[config.mk]
export PLATFORM = ihp-sg13g2
export DESIGN_NAME = rom_fifo_sched_flat
export DESIGN_NICKNAME = d
export VERILOG_FILES = /design/src/rtl/rom_fifo_sched_if.sv /design/src/rtl/rom_fifo_sched.sv /design/src/flat_wrapper.sv
export SDC_FILE = /design/constraint.sdc
export NUM_CORES = 1
export LEC_CHECK = 0
export BUFFER_PORTS_ARGS = -buffer_cell sg13g2_buf_2
export CAP_MARGIN = 20
export CORE_ASPECT_RATIO = 0.9
export CORE_MARGIN = 20
export CORE_UTILIZATION = 50
export CTS_CLUSTER_SIZE = 8
export DETAILED_ROUTE_END_ITERATION = 10
export PLACE_DENSITY = 0.73
export SYNTH_ARGS = -nofsm -noshare
export SYNTH_HDL_FRONTEND = slang
export SYNTH_SLANG_ARGS = --single-unit
[constraint.sdc]
create_clock -name clk -period 1.75 [get_ports clk]
set_input_delay 0.2625 -clock clk [delete_from_list [all_inputs] [get_ports clk]]
set_output_delay 0.2625 -clock clk [all_outputs]
set_load 0.05 [all_outputs]
[src/rtl/rom_fifo_sched_if.sv]
// Bus bundle for the frame scheduler that sits between the pattern ROM and
// the write port of the pixel FIFO. Also carries the control/status strobes
// and two debug taps (FSM state, skid occupancy).
//
// Handshake semantics:
//   ROM side  - rom_en is a read request. The ROM has no stall, so rom_data
//               for that address is valid exactly ROM_LAT cycles later.
//   FIFO side - fifo_full acts as the inverted ready. A pixel is transferred
//               in every cycle where fifo_wr_en=1. fifo_wr_en is never raised
//               while fifo_full=1. fifo_din is meaningful only when
//               fifo_wr_en=1.
interface rom_fifo_sched_if #(
  parameter int DATA_W     = 24,
  parameter int ADDR_W     = 19,
  parameter int SKID_DEPTH = 4
);
  localparam int SCW = $clog2(SKID_DEPTH + 1);

  logic              start;
  logic              continuous;
  logic              abort;
  logic              rom_en;
  logic [ADDR_W-1:0] rom_addr;
  logic [DATA_W-1:0] rom_data;
  logic              fifo_full;
  logic              fifo_wr_en;
  logic [DATA_W-1:0] fifo_din;
  logic              busy;
  logic              done;
  logic [1:0]        state_dbg;
  logic [SCW-1:0]    skid_cnt_dbg;

  // Scheduler side
  modport master (
    input  start, continuous, abort, rom_data, fifo_full,
    output rom_en, rom_addr, fifo_wr_en, fifo_din, busy, done,
           state_dbg, skid_cnt_dbg
  );

  // Environment side (controller, ROM, FIFO)
  modport slave (
    output start, continuous, abort, rom_data, fifo_full,
    input  rom_en, rom_addr, fifo_wr_en, fifo_din, busy, done,
           state_dbg, skid_cnt_dbg
  );
endinterface

[src/rtl/rom_fifo_sched.sv]
// Write-side frame scheduler. It issues ROM reads for one frame and tracks
// the reads still in flight in a ROM_LAT-deep valid shift register. Returning
// data is caught in a small skid buffer, and the buffer is drained into the
// pixel FIFO under fifo_full backpressure.
// A read is issued only while skid occupancy plus reads in flight is below
// SKID_DEPTH. Every returning pixel therefore has a free slot, so no pixel is
// lost.
module rom_fifo_sched #(
  parameter int DATA_W       = 24,
  parameter int ADDR_W       = 19,
  parameter int FRAME_PIXELS = 307200,
  parameter int ROM_LAT      = 2,
  parameter int SKID_DEPTH   = 4
) (
  input  logic                 clk,
  input  logic                 rst,
  rom_fifo_sched_if.master     bus
);

  // One extra bit so that a count can reach FRAME_PIXELS = 2**ADDR_W
  localparam int CNT_W = ADDR_W + 1;
  localparam int SCW   = $clog2(SKID_DEPTH + 1);
  localparam int PW    = (SKID_DEPTH > 1) ? $clog2(SKID_DEPTH) : 1;
  localparam logic [CNT_W-1:0] FRAME_CNT = CNT_W'(FRAME_PIXELS);

  typedef enum logic [1:0] {
    S_IDLE  = 2'd0,
    S_FILL  = 2'd1,
    S_DRAIN = 2'd2,
    S_DONE  = 2'd3
  } state_e;

  state_e            state_q, state_d;
  logic [CNT_W-1:0]  issue_cnt_q, issue_cnt_d;
  logic [CNT_W-1:0]  wr_cnt_q, wr_cnt_d;
  logic [ROM_LAT-1:0] vld_q, vld_d;
  logic [ROM_LAT:0]  vld_ext;
  logic [DATA_W-1:0] skid_mem_q [SKID_DEPTH];
  logic [DATA_W-1:0] skid_mem_d [SKID_DEPTH];
  logic [PW-1:0]     head_q, head_d;
  logic [PW-1:0]     tail_q, tail_d;
  logic [SCW-1:0]    skid_cnt_q, skid_cnt_d;

  logic [SCW-1:0]    inflight;
  logic [CNT_W-1:0]  issue_cnt_adv;
  logic [CNT_W-1:0]  wr_cnt_adv;
  logic              busy_states;
  logic              issue;
  logic              push;
  logic              pop;
  logic              clear;

  function automatic logic [PW-1:0] ptr_inc(input logic [PW-1:0] p);
    return (p == PW'(SKID_DEPTH - 1)) ? '0 : p + PW'(1);
  endfunction

  // Count the ROM reads whose data has not yet returned
  always_comb begin
    inflight = '0;
    for (int i = 0; i < ROM_LAT; i++) begin
      inflight = inflight + SCW'(vld_q[i]);
    end
  end

  // Issue, capture and write strobes, all from registered state and fifo_full
  always_comb begin
    busy_states   = (state_q == S_FILL) || (state_q == S_DRAIN);
    issue         = (state_q == S_FILL) && (issue_cnt_q < FRAME_CNT) &&
                    (({1'b0, skid_cnt_q} + {1'b0, inflight}) < (SCW+1)'(SKID_DEPTH));
    push          = vld_q[ROM_LAT-1];
    pop           = busy_states && (skid_cnt_q != '0) && !bus.fifo_full;
    issue_cnt_adv = issue_cnt_q + CNT_W'(issue);
    wr_cnt_adv    = wr_cnt_q + CNT_W'(pop);
  end

  // Frame FSM: next state, plus the clear that starts every frame from zero
  always_comb begin
    state_d = state_q;
    clear   = 1'b0;
    if (bus.abort) begin
      state_d = S_IDLE;
      clear   = 1'b1;
    end else begin
      case (state_q)
        S_IDLE: begin
          if (bus.start) begin
            state_d = S_FILL;
            clear   = 1'b1;
          end
        end
        S_FILL: begin
          if (issue_cnt_adv == FRAME_CNT) state_d = S_DRAIN;
        end
        S_DRAIN: begin
          if (wr_cnt_adv == FRAME_CNT) state_d = S_DONE;
        end
        S_DONE: begin
          clear   = 1'b1;
          state_d = bus.continuous ? S_FILL : S_IDLE;
        end
        default: begin
          state_d = S_IDLE;
          clear   = 1'b1;
        end
      endcase
    end
  end

  // Datapath next state: the in-flight shift, the skid ring and the counters
  always_comb begin
    vld_ext     = {vld_q, issue};
    vld_d       = vld_ext[ROM_LAT-1:0];
    skid_mem_d  = skid_mem_q;
    head_d      = head_q;
    tail_d      = tail_q;
    skid_cnt_d  = skid_cnt_q + SCW'(push) - SCW'(pop);
    issue_cnt_d = issue_cnt_adv;
    wr_cnt_d    = wr_cnt_adv;
    if (push) begin
      skid_mem_d[tail_q] = bus.rom_data;
      tail_d             = ptr_inc(tail_q);
    end
    if (pop) begin
      head_d = ptr_inc(head_q);
    end
    // A clear drops reads still in flight, so late ROM data is never captured
    if (clear) begin
      vld_d       = '0;
      head_d      = '0;
      tail_d      = '0;
      skid_cnt_d  = '0;
      issue_cnt_d = '0;
      wr_cnt_d    = '0;
    end
  end

  // State and datapath registers, all cleared asynchronously
  always_ff @(posedge clk or negedge rst) begin
    if (!rst) begin
      state_q     <= S_IDLE;
      issue_cnt_q <= '0;
      wr_cnt_q    <= '0;
      vld_q       <= '0;
      head_q      <= '0;
      tail_q      <= '0;
      skid_cnt_q  <= '0;
      for (int i = 0; i < SKID_DEPTH; i++) skid_mem_q[i] <= '0;
    end else begin
      state_q     <= state_d;
      issue_cnt_q <= issue_cnt_d;
      wr_cnt_q    <= wr_cnt_d;
      vld_q       <= vld_d;
      head_q      <= head_d;
      tail_q      <= tail_d;
      skid_cnt_q  <= skid_cnt_d;
      for (int i = 0; i < SKID_DEPTH; i++) skid_mem_q[i] <= skid_mem_d[i];
    end
  end

  // rom_addr follows the issue count, so it holds whenever nothing is issued
  assign bus.rom_en       = issue;
  assign bus.rom_addr     = issue_cnt_q[ADDR_W-1:0];
  assign bus.fifo_wr_en   = pop;
  assign bus.fifo_din     = skid_mem_q[head_q];
  assign bus.busy         = busy_states;
  assign bus.done         = (state_q == S_DONE);
  assign bus.state_dbg    = state_q;
  assign bus.skid_cnt_dbg = skid_cnt_q;

endmodule

[src/flat_wrapper.sv]
// flat-port wrapper written by rule: the top's interface ports become plain ports
module rom_fifo_sched_flat 
#(
  parameter int DATA_W       = 24,
  parameter int ADDR_W       = 19,
  parameter int FRAME_PIXELS = 307200,
  parameter int ROM_LAT      = 2,
  parameter int SKID_DEPTH   = 4
)
  (clk, rst, bus_start, bus_continuous, bus_abort, bus_rom_data, bus_fifo_full, bus_rom_en, bus_rom_addr, bus_fifo_wr_en, bus_fifo_din, bus_busy, bus_done, bus_state_dbg, bus_skid_cnt_dbg);
  rom_fifo_sched_if #(.DATA_W(DATA_W), .ADDR_W(ADDR_W), .SKID_DEPTH(SKID_DEPTH)) bus_i ();
  input  logic clk;
  input  logic rst;
  input wire logic [$bits(bus_i.start)-1:0] bus_start;
  input wire logic [$bits(bus_i.continuous)-1:0] bus_continuous;
  input wire logic [$bits(bus_i.abort)-1:0] bus_abort;
  input wire logic [$bits(bus_i.rom_data)-1:0] bus_rom_data;
  input wire logic [$bits(bus_i.fifo_full)-1:0] bus_fifo_full;
  output wire logic [$bits(bus_i.rom_en)-1:0] bus_rom_en;
  output wire logic [$bits(bus_i.rom_addr)-1:0] bus_rom_addr;
  output wire logic [$bits(bus_i.fifo_wr_en)-1:0] bus_fifo_wr_en;
  output wire logic [$bits(bus_i.fifo_din)-1:0] bus_fifo_din;
  output wire logic [$bits(bus_i.busy)-1:0] bus_busy;
  output wire logic [$bits(bus_i.done)-1:0] bus_done;
  output wire logic [$bits(bus_i.state_dbg)-1:0] bus_state_dbg;
  output wire logic [$bits(bus_i.skid_cnt_dbg)-1:0] bus_skid_cnt_dbg;
  assign bus_i.start = bus_start;
  assign bus_i.continuous = bus_continuous;
  assign bus_i.abort = bus_abort;
  assign bus_i.rom_data = bus_rom_data;
  assign bus_i.fifo_full = bus_fifo_full;
  assign bus_rom_en = bus_i.rom_en;
  assign bus_rom_addr = bus_i.rom_addr;
  assign bus_fifo_wr_en = bus_i.fifo_wr_en;
  assign bus_fifo_din = bus_i.fifo_din;
  assign bus_busy = bus_i.busy;
  assign bus_done = bus_i.done;
  assign bus_state_dbg = bus_i.state_dbg;
  assign bus_skid_cnt_dbg = bus_i.skid_cnt_dbg;
  rom_fifo_sched #(.DATA_W(DATA_W), .ADDR_W(ADDR_W), .FRAME_PIXELS(FRAME_PIXELS), .ROM_LAT(ROM_LAT), .SKID_DEPTH(SKID_DEPTH)) u_core (.clk(clk), .rst(rst), .bus(bus_i));
endmodule
==> results of run 1 <==
## cell type report
| type | instances | area [um^2] | area share |
|---|---|---|---|
| flip-flops and latches | 147 | 7205 | 0.4819 |
| multi-input cells | 330 | 4815 | 0.3221 |
| clock buffers | 50 | 1511 | 0.1011 |
| repair buffers | 147 | 1259 | 0.08422 |
| inverters | 16 | 88.91 | 0.005947 |
| clock inverters | 13 | 70.76 | 0.004733 |
## worst min-delay path by stage
stage / to / slack [ps] / cells past startpoint
2_1_floorplan: u_core.vld_q[1]$_DFF_PN0_ / 260 / 1
3_3_place_gp: u_core.vld_q[1]$_DFF_PN0_ / 280 / 1
3_5_place_dp: u_core.vld_q[1]$_DFF_PN0_ / 270 / 1
4_1_cts: u_core.bus.state_dbg[1]$_DFFE_PN0P_ / 20 / 2
5_1_grt: u_core.bus.state_dbg[1]$_DFFE_PN0P_ / 20 / 2
6_report: u_core.bus.state_dbg[1]$_DFFE_PN0P_ / 40 / 2
## what timing repair did
item | in CTS | in global routing
pin swaps | 0 | 1
resized for setup | 1 | 1
setup buffers | 0 | 2
gates cloned | 0 | 0
endpoints found under the setup margin | 1 | 2
## power groups by stage
| stage | Sequential [mW] | Clock, mW | Combinational [mW] |
|---|---|---|---|
| after floorplan | 4.91 | 0 | 0.607 |
| after global placement | 4.93 | 0 | 0.884 |
| after detailed placement | 4.94 | 0 | 0.896 |
| after CTS | 4.90 | 3.97 | 0.903 |
| after global routing | 4.92 | 4.13 | 0.943 |
| final | 4.90 | 3.93 | 0.889 |
## logic make-up after synthesis
kind of cell | Yosys count | synth area share
multiplexers | 121 | 0.2142
AND/OR/NAND/NOR | 149 | 0.1063
buffers and inverters | 67 | 0.03777
XOR/XNOR | 45 | 0.05230
AO/OA/AOI/OAI | 15 | 0.01278
flip-flops | 147 | 0.5766
## flip-flops by register name, indices dropped and copies added (netlist names)
signal / count
u_core.vld_q: 2
u_core.tail_q: 2
u_core.wr_cnt_q: 20
u_core.bus.state_dbg: 2
u_core.head_q: 2
u_core.issue_cnt_q: 20
u_core.skid_mem_q: 96
u_core.bus.skid_cnt_dbg: 3
## through the flow
| stage | cell area (um^2) | util | worst slack (ps) | power [mW] |
|---|---|---|---|---|
| 2_1_floorplan | 12490 | - | 11.46 | 5.518 |
| 3_3_place_gp | 13350 | 0.5595 | 240.1 | 5.811 |
| 3_5_place_dp | 13350 | 0.5595 | 243.4 | 5.834 |
| 4_1_cts | 14930 | 0.6259 | 29.49 | 9.777 |
| 5_1_grt | 14950 | 0.6267 | 21.15 | 9.993 |
| 6_report | 14950 | 0.6267 | 115.7 | 9.723 |
## metal layers
layer,GRT usage,vias to the layer above
Metal3,0.1248,43
Metal4,0,0
Metal2,0.1812,2112
Metal5,0,-
Metal1,-,2346
## cell usage after synthesis, drive strengths merged (4+ instances only)
cell type	count
nor2	57
xnor2	24
nand3	14
mux2	97
nor4	7
nand2	17
or4	4
o21ai	4
mux4	24
buf	51
and2	10
or3	4
xor2	21
nand2b	4
nor3	17
dfrbpq	147
nand4	9
a21oi	6
inv	16
==> results.sh, run 1 <==
export IMPL_status="complete, but fails checks"
export IMPL_violations="fanout limit"
export IMPL_diodes=0
export IMPL_setup_tns_final_ps=0
export IMPL_p_leak_nw=678.3
export IMPL_synth_cells=544
export IMPL_clkLatencyLatePin_ps=370
export IMPL_drc=0
export IMPL_p_sw_frac=0.1844
export IMPL_worstHoldPathType="input pin to flop"
export IMPL_io_buffers=81
export IMPL_num_vias=4501
export IMPL_antenna_found_initial=0
export IMPL_cts_sinks=147
export IMPL_wirelength_metal2_um=11370
export IMPL_htree_num_levels=5
export IMPL_instances_no_fill=703
export IMPL_finalCritPeriodShare=0.9339
export IMPL_syn_cell_area_um2=12490
export IMPL_synth_area_leaders="dfrbpq_1, mux2_1, mux4_1"
export IMPL_syn_nets=574
export IMPL_drive_gt1_frac=0.2063
export IMPL_drv_fanout=1
export IMPL_slew_headroom=0.8311
export IMPL_gp_congestion=0.5126
export IMPL_layout_nets=721
export IMPL_final_common_cell="dfrbpq_1"
export IMPL_cts_clk_slew_worst_paths_ps=20
export IMPL_dpl_cell_count=638
export IMPL_grt_overflow=0
export IMPL_power_density_nw_per_um2=650.3
export IMPL_timing_final_crit_period_ps=1634
export IMPL_initial_core_util=0.5235
export IMPL_track_usage=0.07508
export IMPL_dieHeight_um=189.9
export IMPL_net_switching_power_mw=1.793
export IMPL_reg2reg_from="u_core.bus.state_dbg[1]$_DFFE_PN0P_"
export IMPL_ios=82
export IMPL_clockPowerShare=0.404
export IMPL_seqPwrFrac=0.504
export IMPL_cp_depth=3
export IMPL_ys_flop_type="dfrbpq_1"
export IMPL_final_cell_mix="dfrbpq_1, mux2_1, buf_2, buf_1, nor2_1"
export IMPL_required_ps=1490
export IMPL_hold_viol_final=0
export IMPL_yosys_warnings=1
export IMPL_crit_family="buffers and inverters"
export IMPL_wl_per_cell_um=30.54
export IMPL_fin_worst_skew_ps=6.600
export IMPL_reg2reg_depth=7
export IMPL_wl_metal3_um=9941
export IMPL_critPathMaxStageDelay_ps=330
export IMPL_row_count=38
export IMPL_area_delta_synth_final_pct=19.72
export IMPL_finalSetupViolCount=0
export IMPL_grt_pass1_wl_um=33990
export IMPL_crit_chain="buf_4 > mux4_1 > buf_2"
export IMPL_die_area_um2=39240
export IMPL_fillers=1088
export IMPL_internal_power_mw=7.929
export IMPL_rsz0062_at_grt="no"
export IMPL_fp_dieW_um=206.6
export IMPL_crit_path_max_fanout=8
export IMPL_grt_pass1_vias=5003
export IMPL_start_kind="flop"
export IMPL_cts_tree="built"
export IMPL_topRoutingLayerUsed="Metal4"
export IMPL_worst_slew_pin_slew_ps=423.5
export IMPL_yosysUniqueCellTypes=31
export IMPL_postSynthAreaPerCell_um2=22.96
export IMPL_yosys_area_top_type="dfrbpq_1"
export IMPL_grt_start_max_net_pins=17
export IMPL_crit_end="bus_fifo_din[16]"
export IMPL_cts_root_buf="buf_8"
export IMPL_peakVddDrop_mv=9.535
export IMPL_max_cap_violations=0
export IMPL_clk_path_buf_depth=3
export IMPL_via_per_inst=6.403
export IMPL_netlist_area_leader_share=0.5766
export IMPL_core_area_um2=23860
export IMPL_routed_wl_um=21470
export IMPL_critPathKind="flop to primary output"
export IMPL_combPwrFrac=0.091
export IMPL_ant_nets=0
export IMPL_critPathLaunch="u_core.head_q[0]$_DFFE_PN0P_"
export IMPL_nWellTaps=0
export IMPL_post_dp_hpwl_um=15510
export IMPL_first_pass_iters=4
export IMPL_holdBufCountCts=0
export IMPL_timing_fmax_mhz=611.9
export IMPL_ys_ff_latch=147
export IMPL_hp_start="bus_abort"
export IMPL_critPathArrivalTime_ps=1370
export IMPL_slowest_stage="dfrbpq_1"
export IMPL_r2r_end="u_core.wr_cnt_q[19]$_DFF_PN0_"
export IMPL_end_kind="primary output"
export IMPL_seq_area_frac_synth=0.5766
export IMPL_hold_worst_slack_ps=36.36
export IMPL_drtIter0Drc=201
export IMPL_dr_wl_metal4_um=166
export IMPL_reg2reg_slack_ps=240
export IMPL_cts_made_buffers=49
export IMPL_crit_buf_inv=2
export IMPL_drv_slew=0
No activity file was read; power rests on OpenSTA's default activity.
==> run 2, diff against run 1 <==
--- a/config.mk
+++ b/config.mk
@@ -5,13 +5,14 @@
 export SDC_FILE = /design/constraint.sdc
 export NUM_CORES = 1
 export LEC_CHECK = 0
-export BUFFER_PORTS_ARGS = -buffer_cell sg13g2_buf_2
+export BUFFER_PORTS_ARGS = -buffer_cell sg13g2_buf_1
 export CAP_MARGIN = 20
 export CORE_ASPECT_RATIO = 0.9
 export CORE_MARGIN = 20
 export CORE_UTILIZATION = 50
 export CTS_CLUSTER_SIZE = 8
 export DETAILED_ROUTE_END_ITERATION = 10
+export HOLD_SLACK_MARGIN = 0.05
 export PLACE_DENSITY = 0.73
 export SYNTH_ARGS = -nofsm -noshare
 export SYNTH_HDL_FRONTEND = slang
==> results.sh, run 2 (synthesis results as in run 1) <==
export IMPL_row_count=38
export IMPL_finalSetupViolCount=0
export IMPL_area_delta_synth_final_pct=19.80
export IMPL_diodes=0
export IMPL_setup_tns_final_ps=0
export IMPL_worstHoldEndpoint="u_core.skid_mem_q[1]$_DFFE_PN0P_"
export IMPL_track_usage=0.07545
export IMPL_power_density_nw_per_um2=652.5
export IMPL_drv_fanout=1
export IMPL_final_common_cell="dfrbpq_1"
export IMPL_drtIter0Drc=173
export IMPL_dr_wl_metal4_um=142
export IMPL_clockPowerShare=0.401
export IMPL_dieHeight_um=189.9
export IMPL_fin_worst_skew_ps=6.771
export IMPL_finalCritPeriodShare=0.9087
export IMPL_timing_fmax_mhz=628.8
export IMPL_routed_wl_um=21510
export IMPL_post_dp_hpwl_um=15730
export IMPL_cts_tree="built"
export IMPL_r2r_end="u_core.skid_mem_q[92]$_DFFE_PN0P_"
export IMPL_reg2reg_slack_ps=180
export IMPL_max_cap_violations=0
export IMPL_slowest_stage="buf_1"
export IMPL_crit_chain="nor3_1 > a221oi_1 > nor3_2 > buf_1"
export IMPL_status="complete, but fails checks"
export IMPL_initial_core_util=0.5235
export IMPL_drv_slew=0
export IMPL_clk_path_buf_depth=3
export IMPL_worst_slew_pin_slew_ps=614.1
export IMPL_critPathMaxStageDelay_ps=250
export IMPL_cts_root_buf="buf_8"
export IMPL_ios=82
export IMPL_wirelength_metal2_um=11930
export IMPL_internal_power_mw=7.968
export IMPL_grt_pass1_vias=4978
export IMPL_timing_final_crit_period_ps=1590
export IMPL_final_cell_mix="dfrbpq_1, buf_1, mux2_1, nor2_1, buf_8"
export IMPL_via_per_inst=6.351
export IMPL_critPathKind="flop to primary output"
export IMPL_largest_register_ffs=96
export IMPL_required_ps=1490
export IMPL_net_switching_power_mw=1.793
export IMPL_gp_congestion=0.5125
export IMPL_grt_start_max_net_pins=17
export IMPL_seqPwrFrac=0.502
export IMPL_cts_clk_slew_worst_paths_ps=30
export IMPL_finalWorstSetupSlack_ps=159.7
export IMPL_cts_made_buffers=49
export IMPL_first_pass_iters=4
export IMPL_crit_path_max_fanout=6
export IMPL_hold_worst_slack_ps=122.2
export IMPL_die_area_um2=39240
export IMPL_p_sw_frac=0.1837
export IMPL_reg2reg_from="u_core.vld_q[1]$_DFF_PN0_"
export IMPL_htree_num_levels=5
export IMPL_top_register="u_core.skid_mem_q"
export IMPL_combPwrFrac=0.097
export IMPL_crit_family="simple AND/OR/NAND/NOR gates"
export IMPL_wl_per_cell_um=30.60
export IMPL_clkLatencyLatePin_ps=370
export IMPL_hp_start="bus_rom_data[1]"
export IMPL_drive_gt1_frac=0.1181
export IMPL_drc=0
export IMPL_antenna_found_initial=0
export IMPL_critPathArrivalTime_ps=1330
export IMPL_ant_nets=0
export IMPL_rsz0062_at_grt="no"
export IMPL_start_kind="flop"
export IMPL_nWellTaps=0
export IMPL_largestRegisters="u_core.skid_mem_q (96), u_core.issue_cnt_q (20), u_core.wr_cnt_q (20)"
export IMPL_peakVddDrop_mv=12.89
export IMPL_p_leak_nw=670.3
export IMPL_reg2reg_depth=5
export IMPL_dp_slack_ps=185.4
export IMPL_fp_dieW_um=206.6
export IMPL_core_area_um2=23860
export IMPL_grt_pass1_wl_um=34080
export IMPL_violations="fanout limit"
export IMPL_hold_path_cell_count=2
export IMPL_grt_overflow=0
export IMPL_slew_headroom=0.7551
export IMPL_num_vias=4465
export IMPL_layout_nets=722
export IMPL_worstHoldPathType="input pin to flop"
export IMPL_cts_sinks=147
export IMPL_hold_viol_final=0
export IMPL_io_buffers=81
export IMPL_end_kind="primary output"
export IMPL_wl_metal3_um=9444
export IMPL_crit_buf_inv=1
## run 2: cell count changes in the layout (fill, tap and decap cells not counted)
cell           change
dfrbpq_1           -1
buf_1             +61
dlygate4sd3_1      +1
inv_2              -1
dfrbpq_2           +1
inv_1              +1
buf_2             -68
buf_8              +9
buf_4              -3
## run 2: stage by stage
stage	instances	area (um^2)	total power [mW]	utilization
after global routing	703	14960	10.04	0.6272
after CTS	702	14950	9.810	0.6268
after global placement	639	13360	5.861	0.5600
final	703	14960	9.762	0.6272
after detailed placement	639	13360	5.885	0.5600
after floorplan	544	12490	5.518	-
## run 2: power groups by stage
stage	Combinational (mW)	Sequential (mW)	Clock, mW
final	0.944	4.90	3.91
after global placement	0.937	4.92	0
after global routing	0.998	4.91	4.13
after detailed placement	0.948	4.94	0
after floorplan	0.607	4.91	0
after CTS	0.961	4.90	3.95
## run 2: layer usage
layer | GRT usage | up-vias | part of all wire
Metal5 | 0 | - | 0
Metal4 | 0 | 0 | 0.0066
Metal3 | 0.1194 | 50 | 0.44
Metal2 | 0.1898 | 2081 | 0.55
Metal1 | - | 2334 | -
## run 2: cell type report
cell class | instances | area [um^2]
Timing Repair Buffer | 148 | 1277
Multi-Input combinational cell | 330 | 4815
Inverter | 16 | 87.09
Clock inverter | 13 | 70.76
Sequential cell | 147 | 7207
Fill cell | 1115 | 8894
Clock buffer | 49 | 1504
## run 2: worst max-delay path by stage
stage | start | to | slack, ps | cells after the start
global route | u_core.vld_q[1]$_DFF_PN0_ | u_core.skid_mem_q[92]$_DFFE_PN0P_ | 20 | 5
floorplan | u_core.bus.state_dbg[1]$_DFFE_PN0P_ | u_core.wr_cnt_q[19]$_DFF_PN0_ | 10 | 7
global placement | u_core.vld_q[1]$_DFF_PN0_ | u_core.skid_mem_q[72]$_DFFE_PN0P_ | 220 | 5
CTS | u_core.head_q[0]$_DFFE_PN0P_ | bus_fifo_din[21] | 10 | 3
finish | u_core.issue_cnt_q[14]$_DFF_PN0_ | bus_rom_en | 160 | 4
detailed placement | u_core.vld_q[1]$_DFF_PN0_ | u_core.skid_mem_q[72]$_DFFE_PN0P_ | 190 | 5
## run 2: worst register-to-register path, stage delays in order, from the launching register on
cell      delay (ps)
dfrbpq_1         260
buf_1            160
inv_1             50
nor3_1           480
buf_1            300
mux2_1           210
## run 2: timing repair
item                       CTS  global route
setup endpoints to repair    1            11
resized for setup            1             1
pin swaps                    0             1
hold endpoints to repair     1             0
setup buffers                0             1
hold buffers                 1             0
==> run 3, diff against run 2 <==
--- a/config.mk
+++ b/config.mk
@@ -13,7 +13,7 @@
 export CTS_CLUSTER_SIZE = 8
 export DETAILED_ROUTE_END_ITERATION = 10
 export HOLD_SLACK_MARGIN = 0.05
-export PLACE_DENSITY = 0.73
+export PLACE_DENSITY_LB_ADDON = 0.2
 export SYNTH_ARGS = -nofsm -noshare
 export SYNTH_HDL_FRONTEND = slang
 export SYNTH_SLANG_ARGS = --single-unit
==> results.sh, run 3 (synthesis results as in run 1) <==
export IMPL_status="complete, but fails checks"
export IMPL_violations="fanout limit"
export IMPL_utilization=0.6262
export IMPL_finalCritPeriodShare=0.9357
export IMPL_drc=0
export IMPL_p_sw_frac=0.1826
export IMPL_reg2reg_slack_ps=270
export IMPL_cts_root_buf="buf_8"
export IMPL_finalWorstSetupSlack_ps=112.5
export IMPL_combPwrFrac=0.096
export IMPL_wirelength_metal2_um=11580
export IMPL_critPathArrivalTime_ps=1370
export IMPL_p_leak_nw=668.3
export IMPL_reg2reg_depth=6
export IMPL_grt_overflow=0
export IMPL_start_kind="flop"
export IMPL_reg2reg_from="u_core.issue_cnt_q[14]$_DFF_PN0_"
export IMPL_cts_clk_slew_worst_paths_ps=20
export IMPL_drtIter0Drc=236
export IMPL_area_delta_synth_final_pct=19.61
export IMPL_wl_per_cell_um=30.33
export IMPL_nWellTaps=0
export IMPL_core_area_um2=23860
export IMPL_ant_nets=0
export IMPL_instances_no_fill=702
export IMPL_cts_made_buffers=49
export IMPL_worstHoldPathType="input pin to flop"
export IMPL_hold_path_cell_count=2
export IMPL_row_count=38
export IMPL_htree_num_levels=5
export IMPL_cts_tree="built"
export IMPL_num_vias=4483
export IMPL_required_ps=1490
export IMPL_via_per_inst=6.386
export IMPL_die_area_um2=39240
export IMPL_power_density_nw_per_um2=652.9
export IMPL_max_cap_violations=0
export IMPL_final_common_cell="dfrbpq_1"
export IMPL_internal_power_mw=7.971
export IMPL_grt_start_max_net_pins=17
export IMPL_drive_gt1_frac=0.1111
export IMPL_wl_metal3_um=9553
export IMPL_dieHeight_um=189.9
export IMPL_dp_slack_ps=266.0
export IMPL_timing_final_crit_period_ps=1637
export IMPL_critPathKind="flop to primary output"
export IMPL_grt_pass1_wl_um=34210
export IMPL_clk_path_buf_depth=3
export IMPL_routed_wl_um=21290
export IMPL_peakVddDrop_mv=11.81
export IMPL_largestRegisters="u_core.skid_mem_q (96), u_core.issue_cnt_q (20), u_core.wr_cnt_q (20)"
export IMPL_ios=82
export IMPL_largest_register_ffs=96
export IMPL_timing_fmax_mhz=610.7
export IMPL_end_kind="primary output"
export IMPL_fin_worst_skew_ps=9.170
export IMPL_finalSetupViolCount=0
export IMPL_net_switching_power_mw=1.781
export IMPL_clockPowerShare=0.401
export IMPL_initial_core_util=0.5235
export IMPL_rsz0062_at_grt="no"
export IMPL_grt_pass1_vias=5044
export IMPL_first_pass_iters=4
export IMPL_layout_nets=720
export IMPL_setup_tns_final_ps=0
export IMPL_track_usage=0.07495
export IMPL_fp_dieW_um=206.6
export IMPL_gp_congestion=0.5087
export IMPL_dpl_cell_count=637
export IMPL_clkLatencyLatePin_ps=370
export IMPL_diodes=0
export IMPL_hold_viol_final=0
export IMPL_io_buffers=81
export IMPL_drv_slew=0
export IMPL_worstHoldEndpoint="u_core.skid_mem_q[21]$_DFFE_PN0P_"
export IMPL_slew_headroom=0.8284
export IMPL_final_cell_mix="dfrbpq_1, buf_1, mux2_1, nor2_1, buf_8"
export IMPL_crit_path_max_fanout=8
export IMPL_dr_wl_metal4_um=155
export IMPL_post_dp_hpwl_um=15600
export IMPL_worst_slew_pin_slew_ps=430.4
export IMPL_cts_sinks=147
export IMPL_r2r_end="u_core.bus.state_dbg[0]$_DFFE_PN0P_"
export IMPL_antenna_found_initial=0
export IMPL_top_register="u_core.skid_mem_q"
export IMPL_seqPwrFrac=0.503
export IMPL_hp_start="bus_rom_data[21]"
export IMPL_drv_fanout=1
-- run 3: cell types whose count changed in the layout (fill, tap and decap cells not counted), sizes merged --
| cell | change |
|---|---|
| buf | -1 |
-- run 3: how the worst max path moves through the flow --
stage	from	endpoint	slack (ps)	cells past startpoint
after floorplan	u_core.bus.state_dbg[1]$_DFFE_PN0P_	u_core.wr_cnt_q[19]$_DFF_PN0_	10	7
after global placement	u_core.bus.state_dbg[1]$_DFFE_PN0P_	u_core.wr_cnt_q[19]$_DFF_PN0_	340	6
after detailed placement	u_core.bus.state_dbg[1]$_DFFE_PN0P_	u_core.wr_cnt_q[19]$_DFF_PN0_	270	6
after CTS	u_core.bus.state_dbg[1]$_DFFE_PN0P_	bus_fifo_wr_en	30	4
after global routing	u_core.head_q[0]$_DFFE_PN0P_	bus_fifo_din[10]	20	4
final	u_core.head_q[0]$_DFFE_PN0P_	bus_fifo_din[16]	110	4
-- run 3: critical path, stage by stage (launching register included) --
cell	delay [ps]
dfrbpq_1	180
buf_4	150
buf_1	220
mux4_1	280
buf_1	190
-- run 3: power by group through the flow --
| stage | combinational, mW | sequential, mW | clock, mW |
|---|---|---|---|
| finish | 0.938 | 4.90 | 3.91 |
| global placement | 0.938 | 4.93 | 0 |
| global route | 0.995 | 4.91 | 4.12 |
| floorplan | 0.607 | 4.91 | 0 |
| CTS | 0.957 | 4.90 | 3.95 |
| detailed placement | 0.947 | 4.94 | 0 |
-- run 3: repair_timing --
item / CTS / global route
cloned: 0 / 0
hold buffers: 1 / 0
endpoints found under the hold margin: 1 / 0
pin swaps: 0 / 1
setup endpoints to repair: 1 / 1
setup buffers: 0 / 1
gates resized for setup: 1 / 1
-- run 3: metal layers --
layer | up-vias | global-route usage | part of all wire
Metal1 | 2338 | - | -
Metal2 | 2120 | 0.1860 | 0.54
Metal3 | 25 | 0.1201 | 0.45
Metal4 | 0 | 0.0006779 | 0.0073
Metal5 | - | 0 | 0
-- run 3: area by class of cell --
cell class | count | area, um^2
clock buffer | 50 | 1511
clock inverter | 13 | 70.76
fill | 1133 | 8918
inverter | 16 | 88.91
multi-input combinational | 330 | 4815
sequential | 147 | 7205
timing repair buffer | 146 | 1246
-- run 3: per-stage QoR --
stage	cell area [um^2]	hold slack, ps	total power [mW]
after CTS	14930	100.8	9.804
after detailed placement	13330	279.6	5.885
final	14940	123.6	9.753
after global placement	13330	270.3	5.864
after global routing	14940	100.9	10.03
after floorplan	12490	255.5	5.518
